==> src/rtl/i2cmb_wb_sequencer.sv <==
// Wishbone master sequencer for the iicmb_m_wb core: expands single-byte
// I2C read/write requests into the CSR/DPR/CMDR register program and
// reports completion status back to the requester.
module i2cmb_wb_sequencer #(
  parameter int unsigned NUM_I2C_BUSSES = 1,
  parameter int unsigned TIMEOUT_CYCLES = 65535,
  localparam int unsigned BUS_W = (NUM_I2C_BUSSES > 1) ? $clog2(NUM_I2C_BUSSES) : 1
) (
  input  logic             clk_i,
  input  logic             rst_ni,
  input  logic             req_valid_i,
  output logic             req_ready_o,
  input  logic             req_rw_i,
  input  logic [BUS_W-1:0] req_bus_i,
  input  logic [6:0]       req_addr_i,
  input  logic [7:0]       req_data_i,
  output logic             rsp_valid_o,
  output logic [7:0]       rsp_data_o,
  output logic [1:0]       rsp_status_o,
  output logic             cyc_o,
  output logic             stb_o,
  output logic             we_o,
  output logic [1:0]       adr_o,
  output logic [7:0]       dat_o,
  input  logic [7:0]       dat_i,
  input  logic             ack_i,
  input  logic             irq_i
);

  localparam int unsigned CNT_W = (TIMEOUT_CYCLES > 1) ? $clog2(TIMEOUT_CYCLES + 1) : 1;

  localparam logic [1:0] REG_CSR  = 2'd0;
  localparam logic [1:0] REG_DPR  = 2'd1;
  localparam logic [1:0] REG_CMDR = 2'd2;

  localparam logic [1:0] ST_OK  = 2'b00;
  localparam logic [1:0] ST_NAK = 2'b01;
  localparam logic [1:0] ST_AL  = 2'b10;
  localparam logic [1:0] ST_ERR = 2'b11;

  typedef enum logic [3:0] {
    S_ENABLE, S_IDLE, S_SETBUS_DPR, S_SETBUS_CMD, S_START_CMD, S_ADDR_DPR,
    S_ADDR_CMD, S_DATA_DPR, S_DATA_CMD, S_STOP_CMD, S_WAIT, S_RD_CMDR,
    S_RD_DPR, S_RESP
  } state_t;

  typedef enum logic [2:0] {P_SETBUS, P_START, P_ADDR, P_DATA, P_STOP} phase_t;

  state_t             state;
  phase_t             phase;
  logic               rw_q;
  logic [BUS_W-1:0]   bus_q;
  logic [6:0]         addr_q;
  logic [7:0]         data_q;
  logic [BUS_W-1:0]   last_bus;
  logic               bus_valid;
  logic               nak_q;
  logic [CNT_W-1:0]   tmo_cnt;

  logic               acc_en;
  logic               acc_we;
  logic               acc_cmd;
  logic [1:0]         acc_adr;
  logic [7:0]         acc_dat;
  phase_t             acc_phase;

  logic               nak_ok;
  logic               dec_abort;
  logic               dec_nak;
  logic [1:0]         dec_status;

  // Register access each state performs; acc_cmd marks CMDR writes that are followed by WAIT.
  always_comb begin
    acc_en    = 1'b1;
    acc_we    = 1'b1;
    acc_cmd   = 1'b0;
    acc_adr   = REG_CMDR;
    acc_dat   = '0;
    acc_phase = P_START;
    case (state)
      S_ENABLE:     begin acc_adr = REG_CSR; acc_dat = 8'hC0; end
      S_SETBUS_DPR: begin acc_adr = REG_DPR; acc_dat = 8'(bus_q); end
      S_SETBUS_CMD: begin acc_cmd = 1'b1; acc_dat = 8'h06; acc_phase = P_SETBUS; end
      S_START_CMD:  begin acc_cmd = 1'b1; acc_dat = 8'h04; acc_phase = P_START; end
      S_ADDR_DPR:   begin acc_adr = REG_DPR; acc_dat = {addr_q, rw_q}; end
      S_ADDR_CMD:   begin acc_cmd = 1'b1; acc_dat = 8'h01; acc_phase = P_ADDR; end
      S_DATA_DPR:   begin acc_adr = REG_DPR; acc_dat = data_q; end
      S_DATA_CMD:   begin acc_cmd = 1'b1; acc_dat = rw_q ? 8'h03 : 8'h01; acc_phase = P_DATA; end
      S_STOP_CMD:   begin acc_cmd = 1'b1; acc_dat = 8'h05; acc_phase = P_STOP; end
      S_RD_CMDR:    acc_we = 1'b0;
      S_RD_DPR:     begin acc_we = 1'b0; acc_adr = REG_DPR; end
      default:      acc_en = 1'b0;
    endcase
  end

  // CMDR status decode with ERR > AL > NAK > DON priority; NAK is only recoverable on ADDR/write DATA.
  always_comb begin
    nak_ok     = (phase == P_ADDR) || ((phase == P_DATA) && !rw_q);
    dec_abort  = 1'b0;
    dec_nak    = 1'b0;
    dec_status = ST_ERR;
    if (dat_i[4]) begin
      dec_abort = 1'b1;
    end else if (dat_i[5]) begin
      dec_abort  = 1'b1;
      dec_status = ST_AL;
    end else if (dat_i[6]) begin
      if (nak_ok) dec_nak = 1'b1;
      else        dec_abort = 1'b1;
    end else if (!dat_i[7]) begin
      dec_abort = 1'b1;
    end
  end

  // Sequencer FSM: Wishbone cycle handling, irq wait/timeout and response generation.
  always_ff @(posedge clk_i or negedge rst_ni) begin
    if (!rst_ni) begin
      state        <= S_ENABLE;
      phase        <= P_START;
      rw_q         <= 1'b0;
      bus_q        <= '0;
      addr_q       <= '0;
      data_q       <= '0;
      last_bus     <= '0;
      bus_valid    <= 1'b0;
      nak_q        <= 1'b0;
      tmo_cnt      <= '0;
      req_ready_o  <= 1'b0;
      rsp_valid_o  <= 1'b0;
      rsp_data_o   <= '0;
      rsp_status_o <= '0;
      cyc_o        <= 1'b0;
      stb_o        <= 1'b0;
      we_o         <= 1'b0;
      adr_o        <= '0;
      dat_o        <= '0;
    end else begin
      rsp_valid_o <= 1'b0;
      if (acc_en) begin
        if (!cyc_o) begin
          cyc_o <= 1'b1;
          stb_o <= 1'b1;
          we_o  <= acc_we;
          adr_o <= acc_adr;
          dat_o <= acc_dat;
        end else if (ack_i) begin
          cyc_o <= 1'b0;
          stb_o <= 1'b0;
          we_o  <= 1'b0;
          adr_o <= '0;
          dat_o <= '0;
          if (acc_cmd) begin
            phase   <= acc_phase;
            tmo_cnt <= '0;
            state   <= S_WAIT;
          end else begin
            case (state)
              S_ENABLE:     begin state <= S_IDLE; req_ready_o <= 1'b1; end
              S_SETBUS_DPR: state <= S_SETBUS_CMD;
              S_ADDR_DPR:   state <= S_ADDR_CMD;
              S_DATA_DPR:   state <= S_DATA_CMD;
              S_RD_DPR: begin
                rsp_data_o   <= dat_i;
                rsp_status_o <= ST_OK;
                rsp_valid_o  <= 1'b1;
                state        <= S_RESP;
              end
              S_RD_CMDR: begin
                if (dec_abort) begin
                  rsp_status_o <= dec_status;
                  bus_valid    <= 1'b0;
                  rsp_valid_o  <= 1'b1;
                  state        <= S_RESP;
                end else if (dec_nak) begin
                  nak_q <= 1'b1;
                  state <= S_STOP_CMD;
                end else begin
                  case (phase)
                    P_SETBUS: begin
                      last_bus  <= bus_q;
                      bus_valid <= 1'b1;
                      state     <= S_START_CMD;
                    end
                    P_START: state <= S_ADDR_DPR;
                    P_ADDR:  state <= rw_q ? S_DATA_CMD : S_DATA_DPR;
                    P_DATA:  state <= S_STOP_CMD;
                    default: begin
                      if (!nak_q && rw_q) begin
                        state <= S_RD_DPR;
                      end else begin
                        rsp_status_o <= nak_q ? ST_NAK : ST_OK;
                        rsp_valid_o  <= 1'b1;
                        state        <= S_RESP;
                      end
                    end
                  endcase
                end
              end
              default: state <= state;
            endcase
          end
        end
      end else begin
        case (state)
          S_IDLE: begin
            if (req_valid_i) begin
              req_ready_o <= 1'b0;
              rw_q        <= req_rw_i;
              bus_q       <= req_bus_i;
              addr_q      <= req_addr_i;
              data_q      <= req_data_i;
              nak_q       <= 1'b0;
              state       <= (!bus_valid || (req_bus_i != last_bus)) ? S_SETBUS_DPR : S_START_CMD;
            end
          end
          S_WAIT: begin
            if (irq_i) begin
              state <= S_RD_CMDR;
            end else if (tmo_cnt == CNT_W'(TIMEOUT_CYCLES - 1)) begin
              rsp_status_o <= ST_ERR;
              bus_valid    <= 1'b0;
              rsp_valid_o  <= 1'b1;
              state        <= S_RESP;
            end else begin
              tmo_cnt <= tmo_cnt + CNT_W'(1);
            end
          end
          S_RESP: begin
            req_ready_o <= 1'b1;
            state       <= S_IDLE;
          end
          default: state <= state;
        endcase
      end
    end
  end

endmodule

==> config.mk <==
export PLATFORM = asap7
export DESIGN_NAME = i2cmb_wb_sequencer
export DESIGN_NICKNAME = d
export VERILOG_FILES = /design/src/rtl/i2cmb_wb_sequencer.sv
export SDC_FILE = /design/constraint.sdc
export NUM_CORES = 1
export LEC_CHECK = 0
export BUFFER_PORTS_ARGS = -buffer_cell BUFx2_ASAP7_75t_R
export CAP_MARGIN = 5
export CELL_PAD_IN_SITES_DETAIL_PLACEMENT = 0
export CELL_PAD_IN_SITES_GLOBAL_PLACEMENT = 2
export CORE_UTILIZATION = 36
export CORNER = BC
export CTS_CLUSTER_SIZE = 30
export DETAILED_ROUTE_END_ITERATION = 10
export GPL_ROUTABILITY_DRIVEN = 0
export HOLD_SLACK_MARGIN = 6.0
export PLACE_DENSITY = 0.85
export SLEW_MARGIN = 20
export SYNTH_ARGS = -nofsm -noshare
export SYNTH_HDL_FRONTEND = slang
export SYNTH_SLANG_ARGS = --single-unit
export TNS_END_PERCENT = 10
==> constraint.sdc <==
# times in ps, capacitances in fF
create_clock -name clk_i -period 220 [get_ports clk_i]
set_clock_uncertainty 5 [all_clocks]
set_input_delay 22 -clock clk_i [delete_from_list [all_inputs] [get_ports clk_i]]
set_output_delay 22 -clock clk_i [all_outputs]
set_load 1 [all_outputs]
# After elaboration in Yosys (flattened, before gate mapping)
# Index checks and enable logic that the tools add are counted.
# op_classes
n_addsub	1
eq_ne	38
mux	100
bitwise_logic	4
reduce_logical	31
# op_table
op	count
two-way mux 16 bit	7
case mux 8 bit (9 select lines)	1
two-way mux 1 bit	57
two-way mux 4 bit	10
two-way mux 2 bit	14
equality test 4 bit, second input constant	6
case mux 4 bit (6 select lines)	1
AND reduction 6 bit	3
adder 16 x 1 -> 16 bit, second input constant	1
equality test 16 bit, second input constant	1
equality test 4 x 3 -> 1 bit, second input constant	4
two-way mux 8 bit	2
!= test 4 bit, second input constant	4
case mux 4 bit (4 select lines)	1
AND reduction 8 bit	2
!= test 2 x 1 -> 1 bit, second input constant	6
case mux 3 bit (4 select lines)	1
case mux 4 bit (3 select lines)	1
OR reduction 11 bit	1
!= test 2 bit, second input constant	5
AND reduction 10 bit	1
AND reduction 9 bit	1
equality test 4 x 2 -> 1 bit, second input constant	2
!= test 8 x 1 -> 1 bit, second input constant	1
other kinds (25)	41
# word_totals
ff_bits	68
inputBits	30
output_inout_bits	25
word_cells	193

# Logic depth before layout (Yosys ltp)
# Gate-level depths: netlist of run 1.
# logic_depth
depth_word	14
ltp_mapped	9

# Worst setup path before layout of run 1
# No wires, ideal clock.
# synth_path
path_kind	reg-to-reg
from	reg tmo_cnt[0]
to	reg tmo_cnt[15]
setup_time_ps	14.8
arrival_ps	212.3
path_slack_ps	-12.1
stages_incl_launch_ff	8
n_path_buf	1
path_cell_list	DFFASRHQNx1 -> OR3x2 -> OR2x2 -> BUFx6f -> OR4x2 -> OR3x1 -> OAI21x1 -> AND3x2
# synth_via
elab_chain_cells	5
word_cells_on_any_way	8
classes_between	1 x add/sub; 2 x eq/ne; 4 x mux; 1 x reduce/logical
# synth_rtl
item	line_no	rtl
start: declaration	58	logic [CNT_W-1:0] tmo_cnt;
start signal: assignment	225	tmo_cnt <= tmo_cnt + CNT_W'(1);
adder 16 x 1 -> 16 bit	225	
two-way mux 16 bit	219	end else if (tmo_cnt == CNT_W'(TIMEOUT_CYCLES - 1)) begin
two-way mux 16 bit	217	if (irq_i) begin
two-way mux 16 bit	204	case (state)
two-way mux 16 bit	139	if (acc_en) begin
# Parallel ways exist; a longest one is shown, timed or not. The select of a mux whose other input is x is not followed.
# A chain may end at the register's enable or synchronous reset.

# Final worst setup path of run 1
# layout_path
from	reg tmo_cnt[10]
to	reg tmo_cnt[15]
# The elaborated chain is that of the path after synthesis.

==> results of run 1 <==
cells by family after synthesis:
| family | after synthesis |
|---|---|
| AO/OA/AOI/OAI | 151 |
| XOR/XNOR | 3 |
| buffers and inverters | 83 |
| flip-flops | 68 |
| other | 1 |
| AND/OR/NAND/NOR | 145 |
through the flow:
step                      setup slack, ps  instance area, um2  power [mW]  cells
after global routing                -2.30                84.1        3.23    811
after detailed placement            -4.95                74.2        2.49    699
after CTS                            1.70                82.5        3.04    798
final                             -0.0778                84.1        3.12    811
after global placement              -2.55                74.2        2.48    699
after floorplan                     -9.63                64.2        2.10    518
worst min-delay path by stage:
stage | from | endpoint | slack, ps | depth (start not counted)
finish | dat_i[6] | rsp_data_o[6] | 9 | 4
global route | dat_i[6] | rsp_data_o[6] | 6 | 4
CTS | req_data_i[4] | data_q[4] | 6 | 3
detailed placement | rst_ni | rsp_status_o[0] | 31 | 1
global placement | rst_ni | rsp_valid_o | 32 | 1
floorplan | rst_ni | phase[0] | -9 | 0
critical path, cell delays in order, from the launching register on:
cell and delay, ps:
DFFASRHQNx1 48, OR3x2 34, OR2x2 22, OR4x2 39, OR3x1 26, OAI21x1 10
AND3x2 21
power groups by stage:
stage               logic [mW]  registers [mW]  clock network (mW)
floorplan                 1.31           0.795                   0
global placement          1.66           0.825                   0
detailed placement        1.67           0.827                   0
CTS                       1.85           0.811               0.384
global route              2.02           0.807               0.401
finish                    1.94           0.796               0.378
per-layer routing:
layer / vias up / routed length, um
M2: 2890 / 569
M1: 2009 / -
M7: - / 0
M4: 27 / 134
M3: 254 / 707
M6: 0 / 0
M5: 0 / 28
sequential cells by signal, indices dropped and copies added (netlist names), 3 cells and up:
name	count
tmo_cnt	16
dat_o	8
data_q	8
rsp_data_o	8
addr_q	7
state	4
phase	3
cell type report:
cell class | count | share of cell area (%)
Tie cell | 68 | 3.54
Tap cell | 96 | 3.33
Inverter | 52 | 2.84
Multi-Input combinational cell | 299 | 36.6
Clock buffer | 12 | 1.92
Clock inverter | 4 | 0.399
Sequential cell | 68 | 30.6
Timing Repair Buffer | 212 | 20.7
cells in the final DEF, fill, tap and decap left out, types with 2 or more instances in the layout:
master,count
OR3x1,20
BUFx4f,2
DFFASRHQNx1,68
AND5x1,6
BUFx4,9
AND4x1,3
OR4x2,3
INVx4,4
AND3x1,7
XNOR2x2,2
AO31x2,2
NOR2x1,37
OR2x2,14
OAI21x1,15
NOR3x1,3
OR4x1,5
OA21x2,23
AO221x1,2
INVx1,49
AO21x1,66
OR3x2,3
AOI211x1,2
OR5x1,3
BUFx2,131
BUFx12,3
BUFx3,66
AO32x1,6
BUFx6f,13
TIEHIx1,68
OAI22x1,7
NAND2x1,20
AND2x2,12
AOI21x1,8
OR3x4,3
OA211x2,12
what timing repair did:
| action | CTS | global route |
|---|---|---|
| endpoints found under the setup margin | 16 | 19 |
| setup buffers | 6 | 11 |
| resized for setup | 5 | 11 |
| pin swaps | 2 | 12 |
| hold buffers | 75 | 2 |
| hold endpoints to repair | 51 | 2 |
| gates cloned | 2 | 0 |
==> key figures, run 1 <==
CTS
  • TritonCTS clock tree: done
  • H-Tree Depth: 3
  • Latest clock arrival within the worst-skew pair: 48 ps
  • Clock Tree Buf Depth: 2
  • Clock transition at path regs: between 15 and 20 ps
  • CTS root buf: BUFx4
  • Clock Sinks: slightly below 70
  • TritonCTS Buffers: 9

Logic synthesis
  • Post-synthesis simple-gate area fraction: 22.5%
  • Area contributors post-synth: DFFASRHQNx1, AO21x1, NOR2x1
  • Xor-xnor portion of the synthesized cell area: 0.785%
  • Synth Register Bits: 68
  • Most numerous cell in the Yosys netlist: DFFASRHQNx1
  • Compound-Gate Fraction of Synth Area: 26.6%
  • Post-synthesis area per instance: approximately 0.14 um2
  • Unique masters post-synth: 44
  • Adder-cell share of the synthesized area: 0%
  • Async set-reset flop share out of synthesis: 100%
  • Top-area cell type share of the netlist area: 42.1%
  • Mapped Area: about 60 um2
  • Synth Instances: 451
  • Sequential share of the synthesized area: 42.1%
  • Synth top cells by count: DFFASRHQNx1, AO21x1, INVx1
  • Yosys warning total: 1
  • Synth Flop Type: DFFASRHQNx1
  • Main combinational cell family by area after synthesis: compound AO/OA/AOI/OAI gates
  • Synth area leader: DFFASRHQNx1

Timing
  • Worst-margin pin slew: 67.4 ps
  • Final count of negative-setup-slack endpoints: 1
  • Hold slack: between 8 and 9 ps
  • Final-report hold violation count: 0
  • TNS Setup: -0.0778 ps
  • Setup ws final: -0.0778 ps
  • Fmax: ~4.5 GHz
  • RSZ-0062 raised after global routing: yes
  • Final Slew Violations: 0
  • Slew HR: 78.9%
  • Final min period: 220 ps
  • Fin crit share: 100%

Route
  • Residual DRC: 0
  • Wire per inst: 1.78 um
  • Drt pass-1 iters: 4
  • WL final: 1440 um
  • Number of DRC markers in iteration 0: 121
  • Via density: between 6 and 7
  • ANT nets after route: 0
  • Vias: 5180

Critical path
  • Worst setup SP type: flip-flop
  • Reg2reg start: tmo_cnt[10]
  • Worst setup path end: tmo_cnt[15]
  • Critical path fanouts, max: 5
  • Worst Setup SP: tmo_cnt[10]
  • Req. time, crit path: 249 ps
  • WS Path Type: reg -> reg
  • Crit path arrival time: 249 ps
  • Worst-case reg-to-reg path depth: 6
  • R2R Path End: tmo_cnt[15]
  • Critical Path End Type: flip-flop
  • Flop2flop setup slack: -0.08 ps

Job
  • Max-Cap Viols: 0

Floorplanning
  • I/O pin count: 55
  • Core area: approximately 170 um2
  • Die Span Y: 15.0 um
  • Die W: 15.0 um
  • DIE AREA: 226 um2
  • Starting density of the core: 36.3%
  • Core Rows: between 40 and 50

Pwr
  • Sequential share of power: roughly a quarter
  • Pwr dens: 37000 mW/mm2
  • Sw Pwr: 1.23 mW
  • Gate power share: 62.3%
  • Cell Int Power: 1.89 mW
  • Sw Share: 39.4%
  • Leak Pwr: 45.7 nW
  • Clk network pwr share: 12.1%
  • Peak supply drop: 7.22 mV

Layout
  • Seq. cell area: 25.8 um2
  • Final #Nets: between 700 and 800
  • Fill cells: between 900 and 1k
  • Final core utilization: between 40% and 50%
  • Multi-input combinational cell area: 30.8 um2
  • P&R area growth vs syn: 37.3%
  • N_diodes: 0
  • Share of layout cells above drive strength 1: 44.2%

Global route
  • Most used routing layer: M2
  • Gr ovfl total: 0
  • Global-route wire length before repair: 2300 um
  • Largest net degree at the start of global routing: 36
  • Vias in the first global route: ~4.8k
  • M2 GRT Util: around a fifth
  • GR M3 Demand/Resource: 15.3%
  • M4 usage: 2.31%
  • Gr usage total: 7.87%

Placed design
  • IO buf count: 54
  • Final HPWL DP: 1040 um

Min path
  • Worst hold path class: in -> reg

Status
  • Status: complete, but fails checks
  • Failing checks: setup timing
Power figures use the tool's default switching activity.
==> inputs of run 2 (changes only) <==
--- a/config.mk
+++ b/config.mk
@@ -9,13 +9,14 @@
 export CAP_MARGIN = 5
 export CELL_PAD_IN_SITES_DETAIL_PLACEMENT = 0
 export CELL_PAD_IN_SITES_GLOBAL_PLACEMENT = 2
-export CORE_UTILIZATION = 36
+export CORE_MARGIN = 1
+export CORE_UTILIZATION = 39
 export CORNER = BC
 export CTS_CLUSTER_SIZE = 30
 export DETAILED_ROUTE_END_ITERATION = 10
 export GPL_ROUTABILITY_DRIVEN = 0
 export HOLD_SLACK_MARGIN = 6.0
-export PLACE_DENSITY = 0.85
+export PLACE_DENSITY = 0.87
 export SLEW_MARGIN = 20
 export SYNTH_ARGS = -nofsm -noshare
 export SYNTH_HDL_FRONTEND = slang
==> constraint.sdc (replaced) <==
# times in ps, capacitances in fF
create_clock -name clk_i -period 240 [get_ports clk_i]
set_clock_uncertainty 5 [all_clocks]
set_input_delay 24 -clock clk_i [delete_from_list [all_inputs] [get_ports clk_i]]
set_output_delay 24 -clock clk_i [all_outputs]
set_load 1 [all_outputs]
==> run 2 against run 1 <==
Compared with the run above: the run now ends clean; critical path depth up 2; sequential power fell by 6.4%; register-to-register slack improved by 6 ps; count of clock-buffer cells in the layout increased by 2; utilization increased by 1.6 points; first-iteration DRC count shrank 7.4%; total power is 15% lower; non-clock buffer count is 45 lower; highest routed layer unchanged; routed wire length decreased by 2.6%; via count shrank 3.9%; final cell count fell by 6.0%; largest cell class unchanged; global-route usage rose by 0.33 points.
==> key figures, run 2 (same netlist as run 1, synthesis figures left out) <==
Layout
  • P&R area growth vs syn: 30.1%
  • Most flop-heavy register: tmo_cnt
  • Finished Cell Area: 79.7 um2
  • Share of layout cells above drive strength 1: 39.6%
  • Commonest non-fill, non-tap cell in the layout: BUFx2
  • Final #Nets: 695
  • Final core utilization: 51.4%
  • Most frequent cells in the layout: BUFx2, DFFASRHQNx1, TIEHIx1
  • N_diodes: 0
  • Max reg flops: 16

Timing
  • Fin crit share: 97.7%
  • Setup ws final: roughly 5.5 ps
  • Final-report hold violation count: 0
  • TNS Setup: 0 ps
  • Final min period: 234 ps
  • Final Slew Violations: 0
  • Final count of negative-setup-slack endpoints: 0
  • Worst-margin pin slew: 77.8 ps
  • Slew HR: 75.7%
  • Fmax: 4.27 GHz

Placed design
  • IO buf count: 54
  • Dpl cell area: 72.3 um2
  • Final HPWL DP: between 1000 and 1500 um
  • Pre-CTS WS: 3.85 ps

Pwr
  • Pwr dens: 33400 mW/mm2
  • Leak Pwr: 41.3 nW
  • Peak supply drop: 6.29 mV
  • Pwr Total: roughly 2.7 mW

Critical path
  • Crit path arrival time: 263 ps
  • Slowest-stage cell, CP: DFFASRHQNx1
  • Crit path max-delay family: buffers and inverters
  • CP Buf/Inv Count: 4
  • Worst-case reg-to-reg path depth: 8
  • R2R Path End: tmo_cnt[8]
  • Reg2reg start: state[0]
  • Critical-path cell list: BUFx6f, INVx1, BUFx3, AO21x1, AO22x1, BUFx6f, OR3x1, AND3x1
  • Req. time, crit path: between 200 and 300 ps
  • Max incr delay on CP: 51 ps
  • Worst Setup SP: state[0]
  • Critical Path End Type: flip-flop
  • Most used cell, CP: BUFx6f
  • Worst setup SP type: flip-flop
  • WS Path Type: reg -> reg
  • Flop2flop setup slack: 6 ps
  • Critical path fanouts, max: 19

Route
  • Residual DRC: 0
  • Drt pass-1 iters: 4
  • Number of DRC markers in iteration 0: 112
  • Via density: 6.53
  • WL final: 1400 um
  • Wire per inst: 1.84 um
  • ANT nets after route: 0
  • Vias: 4978

CTS
  • Latest clock arrival within the worst-skew pair: 48 ps
  • Clock Tree Buf Depth: 2
  • CTS root buf: BUFx4
  • TritonCTS clock tree: done
  • Clock transition at path regs: 17 ps
  • Clock Sinks: 68
  • TritonCTS Buffers: 9
  • H-Tree Depth: 3

Floorplanning
  • Die Span Y: 14.5 um
  • Starting density of the core: slightly below 40%
  • Core Rows: 46
  • I/O pin count: 55
  • DIE AREA: 211 um2
  • Core area: 155 um2
  • Die W: 14.5 um

Global route
  • Vias in the first global route: about 4.6k
  • Gr ovfl total: 0
  • Gr usage total: 8.20%
  • Largest net degree at the start of global routing: 23
  • Global-route wire length before repair: 2200 um

Min path
  • Hold Crit Depth: 4
  • Hold endpoint: rsp_data_o[3]
  • Hold path start: dat_i[3]
  • Worst hold path class: in -> reg

Job
  • Max-Cap Viols: 0

Status
  • Status: complete, no violations
[run 2: cell count changes in the layout (fill, tap and decap cells not counted), sizes merged]
cell,change
BUF,-43
INV,-2
[run 2: worst max-delay path by stage]
stage	endpoint	cells past startpoint
6_report	tmo_cnt[8]	8
5_1_grt	tmo_cnt[10]	8
4_1_cts	tmo_cnt[10]	7
3_5_place_dp	tmo_cnt[10]	7
3_3_place_gp	state[2]	7
2_1_floorplan	tmo_cnt[15]	7
[run 2: what timing repair did]
action / CTS / global route
gates resized for setup: 0 / 1
hold buffers: 69 / 1
endpoints found under the hold margin: 56 / 1
endpoints found under the setup margin: 0 / 18
setup buffers: 0 / 2
[run 2: layout make-up]
class	count	area, um2
clock buffers	14	1.85
fillers	825	75.2
repair buffers	167	13.4
clock inverters	2	0.160
inverters	52	2.33
well taps	92	2.68
tie cells	68	2.97
flip-flops and latches	68	25.8
multi-input cells	299	30.5
[run 2: where the power goes]
| part | switching (mW) | internal [mW] | leakage, nW |
|---|---|---|---|
| clock | 0.155 | 0.196 | 1.64 |
| combinational | 0.777 | 0.789 | 31.9 |
| sequential | 0.134 | 0.612 | 7.71 |
| total | 1.07 | 1.60 | 41.3 |
[run 2: metal layers]
| metal | track usage (%) | up-vias | routed length (um) |
|---|---|---|---|
| M5 | 2.21 | 0 | 24 |
| M7 | 0 | - | 0 |
| M2 | 19.1 | 2766 | 573 |
| M4 | 2.35 | 30 | 121 |
| M1 | - | 1920 | - |
| M6 | 0 | 0 | 0 |
| M3 | 16.3 | 262 | 684 |
[run 2: per-stage QoR]
stage / hold WS (ps) / cells
after detailed placement: 33.4 / 674
final: 8.46 / 762
after CTS: 6.06 / 759
after floorplan: -6.79 / 518
after global placement: 33.1 / 674
after global routing: 6.15 / 762
[run 2: tightest hold or removal path, stage by stage]
cell	delay [ps]
BUFx2	11
BUFx2	12
BUFx2	12
AO21x1	14
==> inputs of run 3 (changes only) <==
--- a/config.mk
+++ b/config.mk
@@ -10,13 +10,14 @@
 export CELL_PAD_IN_SITES_DETAIL_PLACEMENT = 0
 export CELL_PAD_IN_SITES_GLOBAL_PLACEMENT = 2
 export CORE_MARGIN = 1
-export CORE_UTILIZATION = 39
+export CORE_UTILIZATION = 40
 export CORNER = BC
+export CTS_BUF_LIST = BUFx8_ASAP7_75t_R
 export CTS_CLUSTER_SIZE = 30
 export DETAILED_ROUTE_END_ITERATION = 10
 export GPL_ROUTABILITY_DRIVEN = 0
 export HOLD_SLACK_MARGIN = 6.0
-export PLACE_DENSITY = 0.87
+export PLACE_DENSITY = 0.89
 export SLEW_MARGIN = 20
 export SYNTH_ARGS = -nofsm -noshare
 export SYNTH_HDL_FRONTEND = slang
==> run 3 against run 2 <==
Compared with the run above: die area shrank 2.2%; worst setup slack lost 0.67 ps; global-route usage is essentially flat; total power shrank 3.5%; design area shrank 2.8%; register-to-register slack is essentially flat.
==> key figures, run 3 (same netlist as run 1, synthesis figures left out) <==
Layout
  • Most frequent cells in the layout: BUFx2, DFFASRHQNx1, TIEHIx1
  • Final non-filler cell total: 732
  • Final #Nets: 667
  • Max reg flops: 16
  • Final core utilization: between 50% and 60%
  • P&R area growth vs syn: 26.4%
  • Commonest non-fill, non-tap cell in the layout: BUFx2
  • Share of layout cells above drive strength 1: 36.8%
  • Most flop-heavy register: tmo_cnt
  • N_diodes: 0

Route
  • Vias: approximately 4.8k
  • Residual DRC: 0
  • ANT nets after route: 0
  • Via density: ~6.6
  • Wire per inst: roughly 1.8 um
  • Number of DRC markers in iteration 0: a little over 70
  • Drt pass-1 iters: 3
  • WL final: 1350 um

CTS
  • Clock Tree Buf Depth: 2
  • TritonCTS Buffers: 9
  • TritonCTS clock tree: done
  • Clock Sinks: 68
  • H-Tree Depth: 3
  • Clock transition at path regs: 12 ps
  • Setup Buffers After CTS: 0
  • CTS root buf: BUFx8
  • Latest clock arrival within the worst-skew pair: 41 ps

Critical path
  • R2R Path End: tmo_cnt[11]
  • WS Path Type: reg -> reg
  • Req. time, crit path: 261 ps
  • Worst setup path end: tmo_cnt[11]
  • Worst setup SP type: flip-flop
  • Crit path arrival time: 257 ps
  • Reg2reg start: state[3]
  • Max incr delay on CP: 48 ps
  • Flop2flop setup slack: 5 ps
  • Critical path fanouts, max: 21
  • Critical-path cell list: BUFx6f, OR2x2, OA21x2, OAI21x1, AO22x1, BUFx6f, OR3x1, AND3x1
  • Slowest-stage cell, CP: DFFASRHQNx1
  • Most used cell, CP: BUFx6f
  • Critical Path End Type: flip-flop
  • Worst Setup SP: state[3]
  • Worst-case reg-to-reg path depth: 8

Floorplanning
  • DIE AREA: 207 um2
  • Starting density of the core: 41.0%
  • Core area: 150 um2
  • Die Span Y: 14.4 um
  • Die W: 14.4 um
  • Core Rows: 45
  • I/O pin count: 55

Pwr
  • Pwr dens: ~33000 mW/mm2
  • Peak supply drop: between 6 and 7 mV
  • Leak Pwr: 39.6 nW

Job
  • Max-Cap Viols: 0

Global route
  • Vias in the first global route: 4480
  • Gr usage total: between 8 and 9%
  • Largest net degree at the start of global routing: 29
  • Gr ovfl total: 0
  • Global-route wire length before repair: between 2000 and 2500 um

Status
  • Status: complete, no violations

Placed design
  • Placed insts: 663
  • Pre-CTS WS: roughly 8.6 ps
  • IO buf count: 54
  • Final HPWL DP: around 1000 um

Timing
  • Final Slew Violations: 0
  • RSZ-0062 raised after global routing: no
  • Final count of negative-setup-slack endpoints: 0
  • Worst-margin pin slew: 78.4 ps
  • Slew HR: between 70% and 80%
  • Final-report hold violation count: 0
  • TNS Setup: 0 ps
  • Fin crit share: 98.0%
  • Hold slack: about 12 ps
  • Setup ws final: between 4 and 5 ps
  • Final min period: approximately 240 ps
  • Fmax: about 4.3 GHz

Min path
  • Worst hold path class: in -> reg
run 3: final cells by class:
class                           count  area [um2]
Fill cell                         810        72.1
Multi-Input combinational cell    299        30.5
Sequential cell                    68        25.8
Timing Repair Buffer              139        10.9
Tie cell                           68        2.97
Tap cell                           90        2.62
Inverter                           52        2.33
Clock buffer                       11        1.92
Clock inverter                      5       0.321
run 3: worst min path at each step:
stage / from / to / slack [ps] / depth (start not counted)
4_1_cts: ack_i / stb_o / 11 / 4
2_1_floorplan: rst_ni / phase[0] / -7 / 0
6_report: ack_i / stb_o / 12 / 4
3_5_place_dp: rsp_status_o[1] / rsp_status_o[1] / 33 / 1
3_3_place_gp: adr_o[1] / adr_o[1] / 33 / 1
5_1_grt: ack_i / stb_o / 12 / 4
run 3: per-layer routing:
layer | vias up | GRT usage, % | wire (um) | share of wire [%]
M6 | 0 | 0 | 0 | 0
M4 | 37 | 2.06 | 100 | 7.4
M2 | 2702 | 19.6 | 552 | 41
M1 | 1864 | - | - | -
M3 | 243 | 15.8 | 658 | 49
M5 | 0 | 2.66 | 38 | 2.8
M7 | - | 0 | 0 | 0
run 3: metrics by stage:
stage	total power, mW	instance area (um2)
after global placement	2.16	71.3
final	2.57	77.4
after CTS	2.57	77.4
after floorplan	1.93	64.2
after detailed placement	2.17	71.3
after global routing	2.66	77.4
run 3: report_power, final:
part           total (mW)  internal [mW]  switching (mW)
Combinational        1.44          0.691           0.752
Sequential          0.751          0.614           0.137
Clock               0.376          0.214           0.161
Total                2.57           1.52            1.05
run 3: repair_timing:
| item | in CTS | in global routing |
|---|---|---|
| hold buffers | 53 | 0 |
| hold endpoints to repair | 47 | 0 |
| gates resized for setup | 0 | 1 |
| setup endpoints to repair | 0 | 2 |
run 3: worst max-delay path, delay by kind of cell, from the launching register on:
kind / cells / cell delay (ps)
flip-flops: 1 / 48
AO/OA/AOI/OAI: 3 / 60
buffers and inverters: 2 / 42
AND/OR/NAND/NOR: 3 / 56
